File: src/rtl/vector_issue_pkg.sv
// Shared encodings, FSM states and the control-bundle layout for the vector issue controller.
package vector_issue_pkg;

    localparam logic [1:0] OPT_ALU = 2'b00;
    localparam logic [1:0] OPT_IMM = 2'b01;
    localparam logic [1:0] OPT_MEM = 2'b10;
    localparam logic [1:0] OPT_BR  = 2'b11;

    localparam logic [3:0] MEM_LD  = 4'b0000;
    localparam logic [3:0] MEM_ST  = 4'b0001;
    localparam logic [3:0] MEM_VLD = 4'b1000;
    localparam logic [3:0] MEM_VST = 4'b1001;

    localparam logic [3:0] ALU_ADD = 4'b0000;
    localparam logic [3:0] ALU_SUB = 4'b0001;

    typedef enum logic [1:0] {
        ST_IDLE,
        ST_SCALAR,
        ST_VECTOR
    } state_t;

    typedef struct packed {
        logic       immSrc;
        logic       branchFlag;
        logic       memWrite;
        logic       memToReg;
        logic       regWrite;
        logic       regWriteV;
        logic       modeSel;
        logic [3:0] aluControl;
        logic       illegal;
    } ctrl_bundle_t;

endpackage

File: src/rtl/vector_issue_ctrl_decode.sv
// Purely combinational instruction decoder: (op_type, op_code, rd) -> ctrl_bundle_t.
module ctrl_decode
    import vector_issue_pkg::*;
#(
    parameter int RF_AW = 4
) (
    input  logic [1:0]       op_type,
    input  logic [3:0]       op_code,
    input  logic [RF_AW-1:0] rd,
    output ctrl_bundle_t     ctrl
);

    logic rdNonZero;
    assign rdNonZero = (rd != '0);

    always_comb begin
        ctrl = '0;
        case (op_type)
            OPT_ALU, OPT_IMM: begin
                ctrl.aluControl = {1'b0, op_code[2:0]};
                ctrl.immSrc     = (op_type == OPT_IMM);
                ctrl.modeSel    = op_code[3];
                ctrl.regWrite   = !op_code[3] && rdNonZero;
                ctrl.regWriteV  = op_code[3];
            end
            OPT_MEM: begin
                ctrl.immSrc     = 1'b1;
                ctrl.aluControl = ALU_ADD;
                case (op_code)
                    MEM_LD: begin
                        ctrl.memToReg = 1'b1;
                        ctrl.regWrite = rdNonZero;
                    end
                    MEM_ST:  ctrl.memWrite = 1'b1;
                    MEM_VLD: begin
                        ctrl.memToReg  = 1'b1;
                        ctrl.regWriteV = 1'b1;
                        ctrl.modeSel   = 1'b1;
                    end
                    MEM_VST: begin
                        ctrl.memWrite = 1'b1;
                        ctrl.modeSel  = 1'b1;
                    end
                    default: ctrl.illegal = 1'b1;
                endcase
            end
            default: begin
                // Branches never write and always run scalar, whatever op_code[3] says.
                ctrl.branchFlag = 1'b1;
                ctrl.immSrc     = 1'b1;
                ctrl.aluControl = ALU_SUB;
            end
        endcase
    end

endmodule

File: src/rtl/vector_issue_ctrl.sv
// Registered, handshaked issue controller that replays each vector op for VLEN/LANES beats.
// Optional perf counters (issue_cnt, beat_cnt) are built when VECTOR_ISSUE_PERF_EN is defined.
module vector_issue_ctrl
    import vector_issue_pkg::*;
#(
    parameter int VLEN  = 8,
    parameter int LANES = 4,
    parameter int RF_AW = 4,
`ifdef VECTOR_ISSUE_PERF_EN
    parameter int CNT_W = 32,
`endif
    localparam int BEATS  = VLEN / LANES,
    localparam int BEAT_W = (BEATS > 1) ? $clog2(BEATS) : 1
) (
    input  logic              clk,
    input  logic              rst,
    input  logic              in_valid,
    output logic              in_ready,
    input  logic [1:0]        op_type,
    input  logic [3:0]        op_code,
    input  logic [RF_AW-1:0]  rd,
    input  logic              flush,
    output logic              out_valid,
    input  logic              out_ready,
    output logic              imm_src,
    output logic              branch_flag,
    output logic              mem_write,
    output logic              mem_to_reg,
    output logic              reg_write,
    output logic              reg_write_v,
    output logic              mode_sel,
    output logic [3:0]        alu_control,
    output logic [RF_AW-1:0]  rd_out,
    output logic [BEAT_W-1:0] beat_idx,
    output logic              last_beat,
`ifdef VECTOR_ISSUE_PERF_EN
    output logic [CNT_W-1:0]  issue_cnt,
    output logic [CNT_W-1:0]  beat_cnt,
`endif
    output logic              illegal
);

    localparam logic [BEAT_W-1:0] LAST_IDX   = BEAT_W'(BEATS - 1);
    localparam logic              MULTI_BEAT = (BEATS > 1);

    state_t             stateReg, stateNext;
    logic               validReg, validNext;
    ctrl_bundle_t       bundleReg, bundleNext, decoded;
    logic [RF_AW-1:0]   rdReg, rdNext;
    logic [BEAT_W-1:0]  beatReg, beatNext;
    logic               lastReg, lastNext;
    logic               inReady, accept, handshake, goVector;

    ctrl_decode #(.RF_AW(RF_AW)) uDecode (
        .op_type (op_type),
        .op_code (op_code),
        .rd      (rd),
        .ctrl    (decoded)
    );

    // A new op may enter only when the slot is empty or its final beat is leaving now.
    assign inReady   = !rst && !flush && (stateReg == ST_IDLE || (out_ready && lastReg));
    assign accept    = in_valid && inReady;
    assign handshake = validReg && out_ready;
    assign goVector  = decoded.modeSel && MULTI_BEAT;

    always_comb begin
        stateNext  = stateReg;
        validNext  = validReg;
        bundleNext = bundleReg;
        rdNext     = rdReg;
        beatNext   = beatReg;
        lastNext   = lastReg;
        if (flush) begin
            stateNext = ST_IDLE;
            validNext = 1'b0;
            beatNext  = '0;
            lastNext  = 1'b0;
        end else if (accept) begin
            stateNext  = goVector ? ST_VECTOR : ST_SCALAR;
            validNext  = 1'b1;
            bundleNext = decoded;
            rdNext     = rd;
            beatNext   = '0;
            lastNext   = !goVector;
        end else if (handshake) begin
            if (stateReg == ST_VECTOR && !lastReg) begin
                beatNext = beatReg + BEAT_W'(1);
                lastNext = ((beatReg + BEAT_W'(1)) == LAST_IDX);
            end else begin
                stateNext = ST_IDLE;
                validNext = 1'b0;
                beatNext  = '0;
                lastNext  = 1'b0;
            end
        end
    end

    always_ff @(posedge clk) begin
        if (rst) begin
            stateReg  <= ST_IDLE;
            validReg  <= 1'b0;
            bundleReg <= '0;
            rdReg     <= '0;
            beatReg   <= '0;
            lastReg   <= 1'b0;
        end else begin
            stateReg  <= stateNext;
            validReg  <= validNext;
            bundleReg <= bundleNext;
            rdReg     <= rdNext;
            beatReg   <= beatNext;
            lastReg   <= lastNext;
        end
    end

`ifdef VECTOR_ISSUE_PERF_EN
    // Counters survive flush; only reset clears them.
    always_ff @(posedge clk) begin
        if (rst) begin
            issue_cnt <= '0;
            beat_cnt  <= '0;
        end else begin
            if (accept)    issue_cnt <= issue_cnt + CNT_W'(1);
            if (handshake) beat_cnt  <= beat_cnt + CNT_W'(1);
        end
    end
`endif

    assign in_ready    = inReady;
    assign out_valid   = validReg;
    assign imm_src     = bundleReg.immSrc;
    assign branch_flag = bundleReg.branchFlag;
    assign mem_write   = bundleReg.memWrite;
    assign mem_to_reg  = bundleReg.memToReg;
    assign reg_write   = bundleReg.regWrite;
    assign reg_write_v = bundleReg.regWriteV;
    assign mode_sel    = bundleReg.modeSel;
    assign alu_control = bundleReg.aluControl;
    assign illegal     = bundleReg.illegal;
    assign rd_out      = rdReg;
    assign beat_idx    = beatReg;
    assign last_beat   = lastReg;

endmodule

File: config.mk
export PLATFORM = asap7
export DESIGN_NAME = vector_issue_ctrl
export DESIGN_NICKNAME = d
export VERILOG_FILES = /design/src/rtl/vector_issue_pkg.sv /design/src/rtl/vector_issue_ctrl_decode.sv /design/src/rtl/vector_issue_ctrl.sv
export SDC_FILE = /design/constraint.sdc
export NUM_CORES = 1
export LEC_CHECK = 0
export ABC_CLOCK_PERIOD_IN_PS = 210
export BUFFER_PORTS_ARGS = -buffer_cell BUFx2_ASAP7_75t_R
export CAP_MARGIN = 20
export CORE_ASPECT_RATIO = 0.7
export CORE_MARGIN = 1
export CORE_UTILIZATION = 40
export CORNER = BC
export CTS_BUF_LIST = BUFx16f_ASAP7_75t_R
export DETAILED_ROUTE_END_ITERATION = 10
export GPL_ROUTABILITY_DRIVEN = 0
export PLACE_DENSITY = 0.65
export SYNTH_ARGS = -nofsm -noshare
export SYNTH_HDL_FRONTEND = slang
export SYNTH_SLANG_ARGS = --single-unit
File: constraint.sdc
# times in ps, capacitances in fF
create_clock -name clk -period 210 [get_ports clk]
set_input_delay 21 -clock clk [delete_from_list [all_inputs] [get_ports clk]]
set_output_delay 21 -clock clk [all_outputs]
set_load 2 [all_outputs]
File: asap7_excerpts/config.mk
# Excerpt of asap7/config.mk
# A value set with ?= is a default, which the design's own settings replace.
export DONT_USE_CELLS          = *x1p*_ASAP7* *xp*_ASAP7*
export DONT_USE_CELLS          += SDF* ICG*
export PLACE_DENSITY ?= 0.60
export MIN_ROUTING_LAYER       ?= M2
export MIN_CLK_ROUTING_LAYER   ?= M4
export MAX_ROUTING_LAYER       ?= M7
File: asap7_excerpts/tech.lef
# Excerpt of asap7/lef/asap7_tech_1x_201209.lef
LAYER M2
  TYPE ROUTING ;
  DIRECTION HORIZONTAL ;
  WIDTH 0.018 ;
  PITCH 0.045 0.036 ;
END M2
LAYER M3
  TYPE ROUTING ;
  DIRECTION VERTICAL ;
  PITCH 0.036 ;
  WIDTH 0.018 ;
END M3
LAYER M4
  TYPE ROUTING ;
  DIRECTION HORIZONTAL ;
  PITCH 0.048 ;
  WIDTH 0.024 ;
END M4
LAYER M5
  TYPE ROUTING ;
  DIRECTION VERTICAL ;
  PITCH 0.048 ;
  WIDTH 0.024 ;
END M5
LAYER M6
  TYPE ROUTING ;
  DIRECTION HORIZONTAL ;
  PITCH 0.064 ;
  WIDTH 0.032 ;
END M6
LAYER M7
  TYPE ROUTING ;
  DIRECTION VERTICAL ;
  PITCH 0.064 ;
  WIDTH 0.032 ;
  TYPE ROUTING ;
  DIRECTION VERTICAL ;
END M7
# Excerpt of asap7/lef/asap7sc7p5t_28_R_1x_220121a.lef
SITE asap7sc7p5t
  CLASS CORE ;
  SIZE 0.054 BY 0.270 ;
END asap7sc7p5t
File: asap7_excerpts/setRC.tcl
# Excerpt of asap7/setRC.tcl
# kohm/um and fF/um, for estimates until the routed wires are extracted.
set_layer_rc -layer M2 -resistance 4.62311E-02 -capacitance 1.84542E-01
set_layer_rc -layer M3 -resistance 3.63251E-02 -capacitance 1.53955E-01
set_layer_rc -layer M4 -resistance 2.03083E-02 -capacitance 1.89434E-01
set_layer_rc -layer M5 -resistance 1.93005E-02 -capacitance 1.71593E-01
set_layer_rc -layer M6 -resistance 1.18619E-02 -capacitance 1.76146E-01
set_layer_rc -layer M7 -resistance 1.25311E-02 -capacitance 1.47030E-01
set_wire_rc -signal -resistance 3.23151E-02 -capacitance 1.73323E-01
set_wire_rc -clock -resistance 5.13971E-02 -capacitance 1.44549E-01
File: asap7_excerpts/cells.lib
/* Parts of the Liberty data used for synthesis and timing (excerpt, values as in the source). It
   holds, for a selection of cell families, the type with the most total area after synthesis (run
   1). Some cells of the worst setup path after layout (run 1) are included. Delay tables are given
   for some arcs of that path, cut to the rows and columns near its slews and loads. Where several
   tables fit an arc's edges, the slowest sets its delay; tables that set no delay on this path are
   left out. All files have the units and conditions of the first. Everything else is left out. */
/* asap7/lib/NLDM/asap7sc7p5t_AO_RVT_FF_nldm_211120.lib.gz */
library (asap7sc7p5t_AO_RVT_FF_nldm_211120) {
  delay_model : table_lookup;
  capacitive_load_unit (1,ff);
  leakage_power_unit : "1pW";
  time_unit : "1ps";
  voltage_unit : "1V";
  input_threshold_pct_fall : 50;
  input_threshold_pct_rise : 50;
  nom_temperature : 0;
  nom_voltage : 0.77;
  output_threshold_pct_fall : 50;
  output_threshold_pct_rise : 50;
  slew_lower_threshold_pct_fall : 10;
  slew_lower_threshold_pct_rise : 10;
  slew_upper_threshold_pct_fall : 90;
  slew_upper_threshold_pct_rise : 90;
  operating_conditions (PVT_0P77V_0C) {
    process : 1;
    temperature : 0;
    voltage : 0.77;
  }
  lu_table_template (delay_template_7x7_x1) {
    variable_1 : input_net_transition;
    variable_2 : total_output_net_capacitance;
  }
  cell (AO22x1_ASAP7_75t_R) {
    area : 0.13122;
    pin (Y) {
      direction : output;
      function : "(A1 * A2) + (B1 * B2)";
      timing () {
        related_pin : "B2";
        timing_sense : positive_unate;
        timing_type : combinational;
        when : "(!A1 * A2 * B1)";
        cell_rise (delay_template_7x7_x1) {
          index_1 ("10, 20");
          index_2 ("5.76, 11.52");
          values ( \
            "31.3418, 46.5037", \
            "33.9265, 49.1607" \
          );
        }
      }
    }
    pin (A1) {
      direction : input;
      capacitance : 0.415121;
    }
    pin (A2) {
      direction : input;
      capacitance : 0.451093;
    }
    pin (B1) {
      direction : input;
      capacitance : 0.439486;
    }
    pin (B2) {
      direction : input;
      capacitance : 0.466129;
    }
  }
}
/* asap7/lib/NLDM/asap7sc7p5t_INVBUF_RVT_FF_nldm_220122.lib.gz */
library (asap7sc7p5t_INVBUF_RVT_FF_nldm_211120) {
  lu_table_template (delay_template_7x7_x1) {
    variable_1 : input_net_transition;
    variable_2 : total_output_net_capacitance;
  }
  cell (INVx1_ASAP7_75t_R) {
    area : 0.04374;
    leakage_power () {
      value : 32.6162;
    }
    pin (Y) {
      direction : output;
      function : "!A";
    }
    pin (A) {
      direction : input;
      capacitance : 0.683716;
    }
  }
  cell (INVx4_ASAP7_75t_R) {
    area : 0.08748;
    pin (Y) {
      direction : output;
      function : "!A";
      timing () {
        related_pin : "A";
        timing_sense : negative_unate;
        timing_type : combinational;
        cell_rise (delay_template_7x7_x1) {
          index_1 ("20, 40");
          index_2 ("2.88, 5.76");
          values ( \
            "8.36715, 11.3592", \
            "11.0882, 15.041" \
          );
        }
      }
    }
    pin (A) {
      direction : input;
      capacitance : 2.5933;
    }
  }
}
/* asap7/lib/NLDM/asap7sc7p5t_OA_RVT_FF_nldm_211120.lib.gz */
library (asap7sc7p5t_OA_RVT_FF_nldm_211120) {
  cell (OA211x2_ASAP7_75t_R) {
    area : 0.11664;
    leakage_power () {
      value : 109.87;
    }
    pin (Y) {
      direction : output;
      function : "(A1 * B * C) + (A2 * B * C)";
    }
    pin (A1) {
      direction : input;
      capacitance : 0.541166;
    }
    pin (A2) {
      direction : input;
      capacitance : 0.570419;
    }
    pin (B) {
      direction : input;
      capacitance : 0.437017;
    }
    pin (C) {
      direction : input;
      capacitance : 0.447261;
    }
  }
}
/* asap7/lib/NLDM/asap7sc7p5t_SIMPLE_RVT_FF_nldm_211120.lib.gz */
library (asap7sc7p5t_SIMPLE_RVT_FF_nldm_250407) {
  lu_table_template (delay_template_7x7) {
    variable_1 : input_net_transition;
    variable_2 : total_output_net_capacitance;
  }
  cell (AND2x2_ASAP7_75t_R) {
    area : 0.08748;
    pin (Y) {
      direction : output;
      function : "(A * B)";
      timing () {
        related_pin : "B";
        timing_sense : positive_unate;
        timing_type : combinational;
        cell_rise (delay_template_7x7) {
          index_1 ("40, 80");
          index_2 ("1.44, 2.88");
          values ( \
            "22.2, 24.7497", \
            "26.787, 29.3834" \
          );
        }
      }
    }
    pin (A) {
      direction : input;
      capacitance : 0.565527;
    }
    pin (B) {
      direction : input;
      capacitance : 0.577011;
    }
  }
  cell (OR4x1_ASAP7_75t_R) {
    area : 0.10206;
    cell_leakage_power : 68.2901;
    leakage_power () {
      value : 68.2901;
    }
    pin (Y) {
      direction : output;
      function : "(A) + (B) + (C) + (D)";
    }
    pin (A) {
      direction : input;
      capacitance : 0.65693;
    }
    pin (B) {
      direction : input;
      capacitance : 0.613645;
    }
    pin (C) {
      direction : input;
      capacitance : 0.612334;
    }
    pin (D) {
      direction : input;
      capacitance : 0.630443;
    }
  }
}
/* asap7/lib/NLDM/asap7sc7p5t_SEQ_RVT_FF_nldm_220123.lib */
library (asap7sc7p5t_SEQ_RVT_FF_nldm_220123) {
  lu_table_template (delay_template_7x7) {
    variable_1 : input_net_transition;
    variable_2 : total_output_net_capacitance;
  }
  cell (DFFHQNx1_ASAP7_75t_R) {
    area : 0.2916;
    leakage_power () {
      value : 150.698;
    }
    pin (QN) {
      direction : output;
      function : "IQN";
      timing () {
        related_pin : "CLK";
        timing_sense : non_unate;
        timing_type : rising_edge;
        cell_fall (delay_template_7x7) {
          index_1 ("5, 10");
          index_2 ("2.88, 5.76");
          values ( \
            "41.5655, 50.4255", \
            "43.095, 51.954" \
          );
        }
      }
    }
    pin (CLK) {
      direction : input;
      capacitance : 0.52201;
    }
    pin (D) {
      direction : input;
      capacitance : 0.62135;
    }
    ff (IQN,IQNN) {
      clocked_on : "CLK";
      next_state : "!D";
    }
  }
}
---- Word level (Yosys, flattened, before mapping) ----
Index checks and enable logic that the tools add are counted.
operators by class
  add/sub/neg operators ................... 1
  equal/unequal tests ..................... 7
  multiplexer cells ....................... 22
  bitwise gates (word level) .............. 1
  reductions and logical operators ........ 28
operators with widths
  kind                                                  number
  two-way mux 1 bit                                     15
  one-hot mux 3 bit (2 select lines)                    2
  two-way mux 2 bit                                     5
  OR reduction 2 bit                                    5
  equality test 4 bit (second input constant)           2
  logical AND 1 bit                                     7
  OR reduction 3 bit                                    2
  zero test 1 bit                                       5
  equality test 2 bit (second input constant)           2
  equality test 4 x 1 -> 1 bit (second input constant)  1
  zero test 2 bit                                       2
  zero test 4 bit                                       1
  AND reduction 2 bit                                   2
  nonzero test 4 bit                                    1
  OR reduction 4 bit                                    1
  equality test 2 x 1 -> 1 bit (second input constant)  1
  != test 2 bit (second input constant)                 1
  nonzero test 2 bit                                    1
  adder 1 bit (second input constant)                   1
  logical OR 1 bit                                      1
  NOT 1 bit                                             1
word-level totals
  register bits after elaboration ......... 21
  input port bits ......................... 15
  output and inout port bits .............. 20
  word-level logic and storage cells ...... 73

---- Longest topological paths before layout ----
Gate-level depths: netlist (run 1).
  depth in word-level cells ............... 6
  depth in mapped cells ................... 6
  gate-level depth less buffers ........... 4

---- Modules after synthesis ----
A second synthesis (run 1) with hierarchy kept.
unflattened totals
  cells, all modules ...................... 123
  area total of the unflattened synthesis .. 15.396 um^2
by module, submodules not included
  module             times used  cells each  area each (um^2)  sequential area each (um^2)
  vector_issue_ctrl  1           100         13.209            6.124
  ctrl_decode        1           23          2.187             0.000

---- Worst setup path before layout (run 1) ----
OpenSTA, ideal clock, no wires.
  kind .................................... flip-flop to flip-flop
  start ................................... register lastReg (netlist: last_beat)
  end ..................................... register bundleReg, in the netlist mode_sel
  setup time .............................. 15.2 ps
  data arrival time ....................... 136.0 ps
  data required time ...................... 194.8 ps
  setup slack ............................. 58.8 ps
  cell stages (with the launch flop) ...... 6
  path buffers ............................ 1
  clock period less this slack ............ 151.2 ps
  path through ............................ DFFHQNx1 > INVx4 > AO22x1 > BUFx6f > NAND2x2 > OA211x2
on the way
  longest elaborated chain between the ends .. 5
RTL lines
  what                           RTL line                  RTL
  start: declaration             vector_issue_ctrl.sv:51   logic lastReg, lastNext;
  start signal: assignment       vector_issue_ctrl.sv:113  lastReg <= lastNext;
  logical AND 1 bit              vector_issue_ctrl.sv:62   assign inReady = !rst && !flush && (stateReg == ST_IDLE || (out_ready && lastReg));
  logical OR 1 bit               vector_issue_ctrl.sv:62
  logical AND 1 bit              vector_issue_ctrl.sv:62
  logical AND 1 bit              vector_issue_ctrl.sv:63   assign accept = in_valid && inReady;
  AND reduction 2 bit (no line)  --
  end signal: assignment         vector_issue_ctrl.sv:110  bundleReg <= bundleNext;
  end: declaration               vector_issue_ctrl.sv:48   ctrl_bundle_t bundleReg, bundleNext, decoded;
No other way between the ends.
A chain may end at the register's enable or synchronous reset.

---- Final worst setup path (run 1) ----
  start ................................... register lastReg (netlist: last_beat)
  end ..................................... output port in_ready
on the way
  longest elaborated chain between the ends .. 3
RTL lines
  what               RTL line                 RTL
  logical AND 1 bit  vector_issue_ctrl.sv:62
  logical OR 1 bit   vector_issue_ctrl.sv:62
  logical AND 1 bit  vector_issue_ctrl.sv:62
  end: declaration   vector_issue_ctrl.sv:18  output logic in_ready,
No other way between the ends.

---- Cells and area after synthesis (run 1), for the excerpt's cell types ----
cells by type
  cell                           number  area (um^2)
  DFFHQNx1                       20      5.832
  INVx1                          28      1.225
  OA211x2                        9       1.050
  OR4x1                          7       0.714
  AND2x2                         4       0.350
  AO22x1                         1       0.131
  INVx4                          1       0.087
  types not in the excerpt (24)  52      5.803
  all cells                      122     15.192

---- Slew, load and delay along the final worst setup path (run 1) ----
Loads are pin plus wire capacitance. Wire resistance can move a delay away from a plain table lookup.
launch
  kind .................................... flip-flop to output port
  launch clock arrival .................... 27.6 ps
arc by arc
  cell      arc        edges         input wire delay (ps)  slew at the input (ps)  fanout  load capacitance (fF)  arc delay (ps)
  DFFHQNx1  CLK to QN  rise to fall  0.0                    7.6                     3       5.25                   49.5
  INVx4     A to Y     fall to rise  0.3                    37.3                    3       2.78                   10.5
  AO22x1    B2 to Y    rise to rise  0.2                    12.6                    12      11.43                  44.9
  AND2x2    B to Y     rise to rise  4.5                    76.7                    1       0.71                   25.1
  BUFx2     A to Y     rise to rise  0.1                    8.2                     1       2.13                   14.9
end of the path
  data arrival time ....................... 177.8 ps
  data required time ...................... 189.0 ps
  setup slack ............................. 11.2 ps

==> results of run 1 <==
## layout by cell type, fill, tap and decap left out, drive strengths merged
| master | count |
|---|---|
| AND2 | 5 |
| AND3 | 3 |
| AND4 | 1 |
| AO21 | 7 |
| AO22 | 1 |
| AO32 | 5 |
| AOI21 | 5 |
| AOI211 | 1 |
| AOI22 | 1 |
| BUF | 36 |
| DFFHQN | 20 |
| INV | 29 |
| NAND2 | 5 |
| NOR2 | 2 |
| OA21 | 4 |
| OA211 | 9 |
| OAI21 | 2 |
| OR2 | 1 |
| OR3 | 6 |
| OR4 | 7 |
| TIELO | 1 |
| XNOR2 | 1 |
## power by group
group          internal [W]   total, W  leakage, nW  switching (W)
Clock              0.000130   0.000185        0.978      0.0000548
Combinational     0.0000245  0.0000557         7.56      0.0000311
Sequential         0.000153   0.000156         3.28     0.00000346
## worst max path at each step
stage	from	end	slack, ps	cells past startpoint
6_report	last_beat	in_ready	11	4
5_1_grt	last_beat	in_ready	9	4
4_1_cts	last_beat	in_ready	14	4
3_5_place_dp	last_beat	rd_out[3]	35	4
3_3_place_gp	last_beat	rd_out[1]	39	4
2_1_floorplan	last_beat	mode_sel	59	5
## cell type report
| cell class | instances | area (µm²) | area share |
|---|---|---|---|
| Clock buffer | 3 | 0.962 | 0.0514 |
| Inverter | 29 | 1.31 | 0.0700 |
| Multi-Input combinational cell | 66 | 7.13 | 0.381 |
| Sequential cell | 20 | 5.83 | 0.311 |
| Tap cell | 36 | 1.05 | 0.0560 |
| Tie cell | 1 | 0.0437 | 0.00233 |
| Timing Repair Buffer | 33 | 2.41 | 0.128 |
## metrics by stage
step | utilization | instances | cell area [µm²]
2_1_floorplan | - | 122 | 15.2
3_3_place_gp | 0.502 | 185 | 17.8
3_5_place_dp | 0.502 | 185 | 17.8
4_1_cts | 0.529 | 188 | 18.7
5_1_grt | 0.529 | 188 | 18.7
6_report | 0.529 | 188 | 18.7
## worst register-to-register path: cells and delay by family, from the launching register on
kind	cells	stage delay, ps
DFF	1	49
and+or+nand+nor	1	37
AOI/OAI and AO/OA	2	67
buffers and inverters	1	11
## logic make-up after synthesis
logic type / Yosys count
simple gates: 30
other cells: 1
buf+inv: 35
compound gates: 35
flops: 20
xor+xnor: 1
## per-layer routing
| layer | part of all wire | vias to the layer above | routed length, µm | global-route usage |
|---|---|---|---|---|
| M3 | 0.42 | 69 | 131 | 0.107 |
| M2 | 0.42 | 584 | 130 | 0.129 |
| M1 | - | 471 | - | - |
| M7 | 0 | - | 0 | 0 |
| M6 | 0 | 0 | 0 | 0 |
| M4 | 0.11 | 18 | 33 | 0.0343 |
| M5 | 0.052 | 0 | 16 | 0.0226 |
==> flow_summary.ini, run 1 <==
[status]
status = complete, no violations

[routing]
vias_per_cell = 6.07
routed_wl_um = 310
ant_nets = 0
post-route-drc-count = 0
wl_per_cell_um = 1.65
drtIter0Drc = 79
via_count = 1142
drt_pass1_iterations = 3

[critical_path]
worst-path-buf-inv = 2
rr_worst_depth = 4
path_max_fanout = 12
r2r_start = last_beat
rrSetupSlack_ps = 36
crit_family = flip-flops
cp-end-kind = output port
critPathMaxStageDelay_ps = 49
cp-start-kind = flop
path_class = reg -> out
cp_slowest_cell = DFFHQNx1
crit_arrival_ps = 178
critPathRequiredTime_ps = 189
r2r_end = mem_to_reg
path_cells = INVx4, AO22x1, AND2x2, BUFx2

[synth]
synth_top_area_share = 0.384
syn_avg_cell_area_um2 = 0.125
synthFlopType = DFFHQNx1
synth_nets = 137
synth-simple-area-share = 0.199
synth_compound_area_frac = 0.260
netlist_instances = 122
synth_xor_xnor_area_share = 0.0106
synth_area_leaders = DFFHQNx1, INVx1, OA211x2
async_flop_share = 0
yosys-top-cells-count = INVx1, DFFHQNx1, OA211x2
synth_fa_ha_area_frac = 0
ys_ff_latch = 20
synth_cell_types = 31
synth.most_common_cell = INVx1
ys_seq_area_frac = 0.384
synth_comb_area_leader = compound AO/OA/AOI/OAI gates
ys.warnings.count = 1
synth_area_leader_cell = DFFHQNx1
synth_area_um2 = 15.2

[sta]
setup_violations = 0
hold_ws_ps = 11.9
setup_slack_ps = 11.2
finalHoldViolCount = 0
rsz0062_at_grt = false
fin_crit_sh = 0.947
fin_tns_setup_ps = 0
skew_ps = 0.752
slew_headroom = 0.760
fin_crit_ps = 199
slew_viol_final = 0
worst_pin_slew_ps = 76.8
max_clock_freq_mhz = 5030

[floorplanning]
io_pins = 35
core_area_um2 = 35.4
die_area_um2 = 67.0
rows = 18
fp.dieH_um = 7.16
start_util = 0.429
die_w_um = 9.37

[clocking]
hold_buffers = 0
tritoncts = done
cts_resized = 0
htree_levels = 1
clk_pin_slew_ps = 8
cts_made_buffers = 3
insertion_delay_ps = 28
postCtsSetupBuffers = 0
clock_path_buffers = 2
cts_sinks = 20
root_buffer = BUFx16f

[final_layout]
fillers = 198
diodes = 0
nets = 169
syn_to_final_growth_pct = 23.3
drive_gt1_frac = 0.414
largest_reg_flops = 4

[worst_hold_path]
hp-class = in -> reg
hold_depth = 3
holdPathEnd = out_valid
worstHoldStart = flush

[grt]
overflow = 0
first_global_vias = 1135
grt_max_degree = 13
track_usage = 0.0595
grt_pass1_wl_um = 506

[power]
leakagePower_nw = 11.8
ir_worst_vdd_mv = 8.69
p_per_area_mw_per_mm2 = 21200
power_w = 0.000397

[placement]
place_hpwl_um = 241
post-place-ws_ps = 35.1
port_buffers = 33

[job]
maxCapViolCount = 0
No activity file was read; power rests on OpenSTA's default activity.
==> run 2, diff against run 1 <==
- BUFFER_PORTS_ARGS: -buffer_cell BUFx2_ASAP7_75t_R -> -buffer_cell BUFx3_ASAP7_75t_R
- REMOVE_ABC_BUFFERS: not set -> 1
==> run 2 against run 1 <==
  * Die area is the same
  * Final cell count up 0.53%
  * Sequential share of layout area decreased by 0.87 points
  * Worst setup slack better by 5.1 ps
  * First-iteration DRC count fell by 77%
  * Critical path type unchanged
==> flow_summary.ini, run 2 (synthesis results as in run 1) <==
[status]
status = complete, no violations

[sta]
worst_pin_slew_ps = 72.7
setup_violations = 0
slew_viol_final = 0
rsz0062_at_grt = false
fin_tns_setup_ps = 0
slew_headroom = 0.773
fin_crit_sh = 0.923
skew_ps = 2.12
finalHoldViolCount = 0
max_clock_freq_mhz = 5160
fin_crit_ps = 194

[critical_path]
crit_arrival_ps = 173
crit_family = flip-flops
path_class = reg -> out
path_max_fanout = 12
cp-end-kind = output port
cp-start-kind = flop
critPathMaxStageDelay_ps = 49
critPathRequiredTime_ps = 189
path_cells = INVx4, AO22x1, AND2x2, BUFx3
cp_slowest_cell = DFFHQNx1
worst-path-buf-inv = 2

[floorplanning]
start_util = 0.429
core_area_um2 = 35.4
fp.dieH_um = 7.16
rows = 18
die_w_um = 9.37
io_pins = 35
die_area_um2 = 67.0

[final_layout]
mostFrequentLayoutCell = BUFx3
stdcell_area_um2 = 19.3
nets = 169
diodes = 0
mostFrequentLayoutCells = BUFx3, INVx1, DFFHQNx1, OA211x2
syn_to_final_growth_pct = 26.9
largest_reg_flops = 4
drive_gt1_frac = 0.418

[grt]
grt_max_degree = 13
overflow = 0
track_usage = 0.0573
first_global_vias = 1106
grt_pass1_wl_um = 486

[clocking]
root_buffer = BUFx16f
cts_sinks = 20
clock_path_buffers = 2
htree_levels = 1
insertion_delay_ps = 29
cts_made_buffers = 3
tritoncts = done
cts_resized = 0
postCtsSetupBuffers = 0
hold_buffers = 0
clk_pin_slew_ps = 9

[routing]
routed_wl_um = 294
vias_per_cell = 6.02
wl_per_cell_um = 1.56
ant_nets = 0
drt_pass1_iterations = 2
via_count = 1138
post-route-drc-count = 0
drtIter0Drc = 18

[power]
clkPwrFrac = 0.467
power_w = 0.000405
ir_worst_vdd_mv = 7.20
swShare = 0.227
p_int_w = 0.000313
p_sw_w = 0.0000918
p_per_area_mw_per_mm2 = 21000
pwr-share-comb = 0.147
power_frac_seq = 0.385
leakagePower_nw = 12.7

[placement]
place_hpwl_um = 237
port_buffers = 33
postPlaceCellArea_um2 = 18.3

[job]
maxCapViolCount = 0

[worst_hold_path]
hp-class = in -> reg
run 2: changes by cell type in the layout (fill, tap and decap cells not counted):
cell	before	now
BUFx2	33	0
BUFx3	0	33
INVx2	0	1
run 2: cell type report:
| type | count | area [µm²] |
|---|---|---|
| Inverter | 29 | 1.31 |
| Fill cell | 195 | 16.2 |
| Timing Repair Buffer | 33 | 2.89 |
| Tie cell | 1 | 0.0437 |
| Tap cell | 36 | 1.05 |
| Multi-Input combinational cell | 66 | 7.13 |
| Sequential cell | 20 | 5.83 |
| Clock inverter | 1 | 0.0583 |
| Clock buffer | 3 | 0.962 |
run 2: worst register-to-register path, delay by kind of cell, from the launching register on:
kind / cells / stage delay (ps)
simple gates: 1 / 36
buf+inv: 1 / 9
flops: 1 / 50
compound gates: 2 / 69
run 2: worst paths after layout:
path	slack, ps	depth (start not counted)	to	start
max reg2reg	41	4	rd_out[1]	last_beat
min	6	2	alu_control[1]	rst
min reg2reg	41	1	branch_flag	branch_flag
max	16	4	in_ready	last_beat
run 2: power groups by stage:
| stage | Clock, W | Combinational, W | Sequential [W] |
|---|---|---|---|
| after floorplan | 0 | 0.0000349 | 0.000159 |
| after global placement | 0 | 0.0000595 | 0.000159 |
| after detailed placement | 0 | 0.0000600 | 0.000159 |
| after CTS | 0.000191 | 0.0000601 | 0.000156 |
| after global routing | 0.000196 | 0.0000624 | 0.000156 |
| final | 0.000189 | 0.0000597 | 0.000156 |
run 2: per-layer routing:
layer	vias up	track usage	wire length [µm]
M1	472	-	-
M2	577	0.124	125
M3	69	0.104	124
M4	20	0.0287	29
M5	0	0.0253	14
M6	0	0	0
M7	-	0	0
run 2: stage by stage:
| stage | instances | hold slack, ps | setup slack [ps] | util |
|---|---|---|---|---|
| floorplan | 116 | 15.7 | 44.1 | - |
| global placement | 185 | 37.0 | 38.7 | 0.515 |
| detailed placement | 185 | 37.4 | 36.9 | 0.515 |
| CTS | 189 | 6.39 | 15.4 | 0.544 |
| global route | 189 | 6.50 | 11.2 | 0.544 |
| finish | 189 | 6.49 | 16.3 | 0.544 |
==> run 3, diff against run 2 <==
- PLACE_DENSITY: 0.65 -> not set
- PLACE_DENSITY_LB_ADDON: not set -> 0.25
- RECOVER_POWER: not set -> 25
==> run 3 against run 2 <==
  * Critical path depth did not move
  * Die area did not move
  * Largest cell class unchanged
  * Worst setup slack got worse by 0.078 ps
  * Global-route usage barely moved
  * Total power barely moved
  * Clock-buffer cell count did not move
  * Critical path type unchanged
  * Sequential power barely moved
  * Routed wire length rose by 1.0%
  * Clock skew fell by 1.2 ps
  * Sequential share of layout area rose by 0.21 points
==> flow_summary.ini, run 3 (synthesis results as in run 1) <==
[floorplanning]
core_area_um2 = 35.4
die_area_um2 = 67.0
io_pins = 35
fp.dieH_um = 7.16
die_w_um = 9.37
rows = 18
start_util = 0.429

[sta]
slew_viol_final = 0
setup_violations = 0
finalHoldViolCount = 0
max_clock_freq_mhz = 5160
rsz0062_at_grt = false
setup_slack_ps = 16.2
worst_pin_slew_ps = 72.6
skew_ps = 0.909
hold_ws_ps = 7.48
slew_headroom = 0.773
fin_crit_sh = 0.923
fin_crit_ps = 194
fin_tns_setup_ps = 0

[routing]
drt_pass1_iterations = 4
wl_per_cell_um = 1.57
routed_wl_um = 297
vias_per_cell = 6.12
via_count = 1157
post-route-drc-count = 0
drtIter0Drc = 18
ant_nets = 0

[clocking]
cts_resized = 0
htree_levels = 1
hold_buffers = 0
cts_made_buffers = 3
cts_sinks = 20
insertion_delay_ps = 28
clock_path_buffers = 2
clk_pin_slew_ps = 9
postCtsSetupBuffers = 0
tritoncts = done
root_buffer = BUFx16f

[final_layout]
drive_gt1_frac = 0.418
mostFrequentLayoutCell = INVx1
nets = 169
diodes = 0
syn_to_final_growth_pct = 26.0
mostFrequentLayoutCells = INVx1, BUFx3, DFFHQNx1, OA211x2, BUFx2
largest_reg_flops = 4
stdcell_area_um2 = 19.1

[critical_path]
cp_slowest_cell = DFFHQNx1
crit_family = flip-flops
path_class = reg -> out
r2r_start = last_beat
startpoint = last_beat
rr_worst_depth = 4
critPathMaxStageDelay_ps = 49
cp-end-kind = output port
critPathRequiredTime_ps = 189
path_cells = INVx4, AO22x1, AND2x2, BUFx3
path_max_fanout = 12
worst-path-buf-inv = 2
r2r_end = rd_out[3]
rrSetupSlack_ps = 41
cp-start-kind = flop
crit_arrival_ps = 173

[grt]
overflow = 0
grt_max_degree = 13
track_usage = 0.0571
grt_pass1_wl_um = 488
first_global_vias = 1122

[job]
maxCapViolCount = 0

[worst_hold_path]
hp-class = in -> reg
worstHoldStart = rst
holdPathEnd = branch_flag
hold_depth = 2

[placement]
port_buffers = 33
place_hpwl_um = 235
postPlaceCellArea_um2 = 18.3
post-place-ws_ps = 37.4

[power]
ir_worst_vdd_mv = 7.24
power_w = 0.000405
leakagePower_nw = 12.5
p_per_area_mw_per_mm2 = 21200

[status]
status = complete, no violations
-- run 3: cell types whose count changed in the layout (fill, tap and decap cells not counted) --
cell	delta
BUFx2	+9
BUFx3	-9
-- run 3: area by class of cell --
type | instances | area [µm²]
clock buffers | 3 | 0.962
multi-input cells | 66 | 7.13
fillers | 188 | 16.3
flip-flops and latches | 20 | 5.83
inverters | 29 | 1.31
clock inverters | 1 | 0.0583
repair buffers | 33 | 2.76
tie cells | 1 | 0.0437
well taps | 36 | 1.05
-- run 3: layer usage --
| layer | vias up | wire, µm | part of all wire | global-route usage |
|---|---|---|---|---|
| M3 | 66 | 124 | 0.42 | 0.0994 |
| M7 | - | 0 | 0 | 0 |
| M2 | 602 | 128 | 0.43 | 0.128 |
| M6 | 0 | 0 | 0 | 0 |
| M1 | 472 | - | - | - |
| M4 | 17 | 31 | 0.10 | 0.0349 |
| M5 | 0 | 13 | 0.044 | 0.0193 |
-- run 3: through the flow --
step / std cells / util
floorplan: 116 / -
global placement: 185 / 0.515
detailed placement: 185 / 0.515
CTS: 189 / 0.544
global route: 189 / 0.540
finish: 189 / 0.540
-- run 3: worst max-delay path by stage --
stage                     depth (start not counted)         end
after floorplan                                   4  mem_to_reg
after global placement                            4   rd_out[3]
after detailed placement                          4   rd_out[3]
after CTS                                         4    in_ready
after global routing                              4    in_ready
final                                             4    in_ready
-- run 3: report_power, final --
part | internal (W) | switching, W | leakage, nW
Sequential | 0.000153 | 0.00000336 | 3.28
Clock | 0.000132 | 0.0000579 | 1.01
Combinational | 0.0000277 | 0.0000312 | 8.17
Total | 0.000312 | 0.0000925 | 12.5
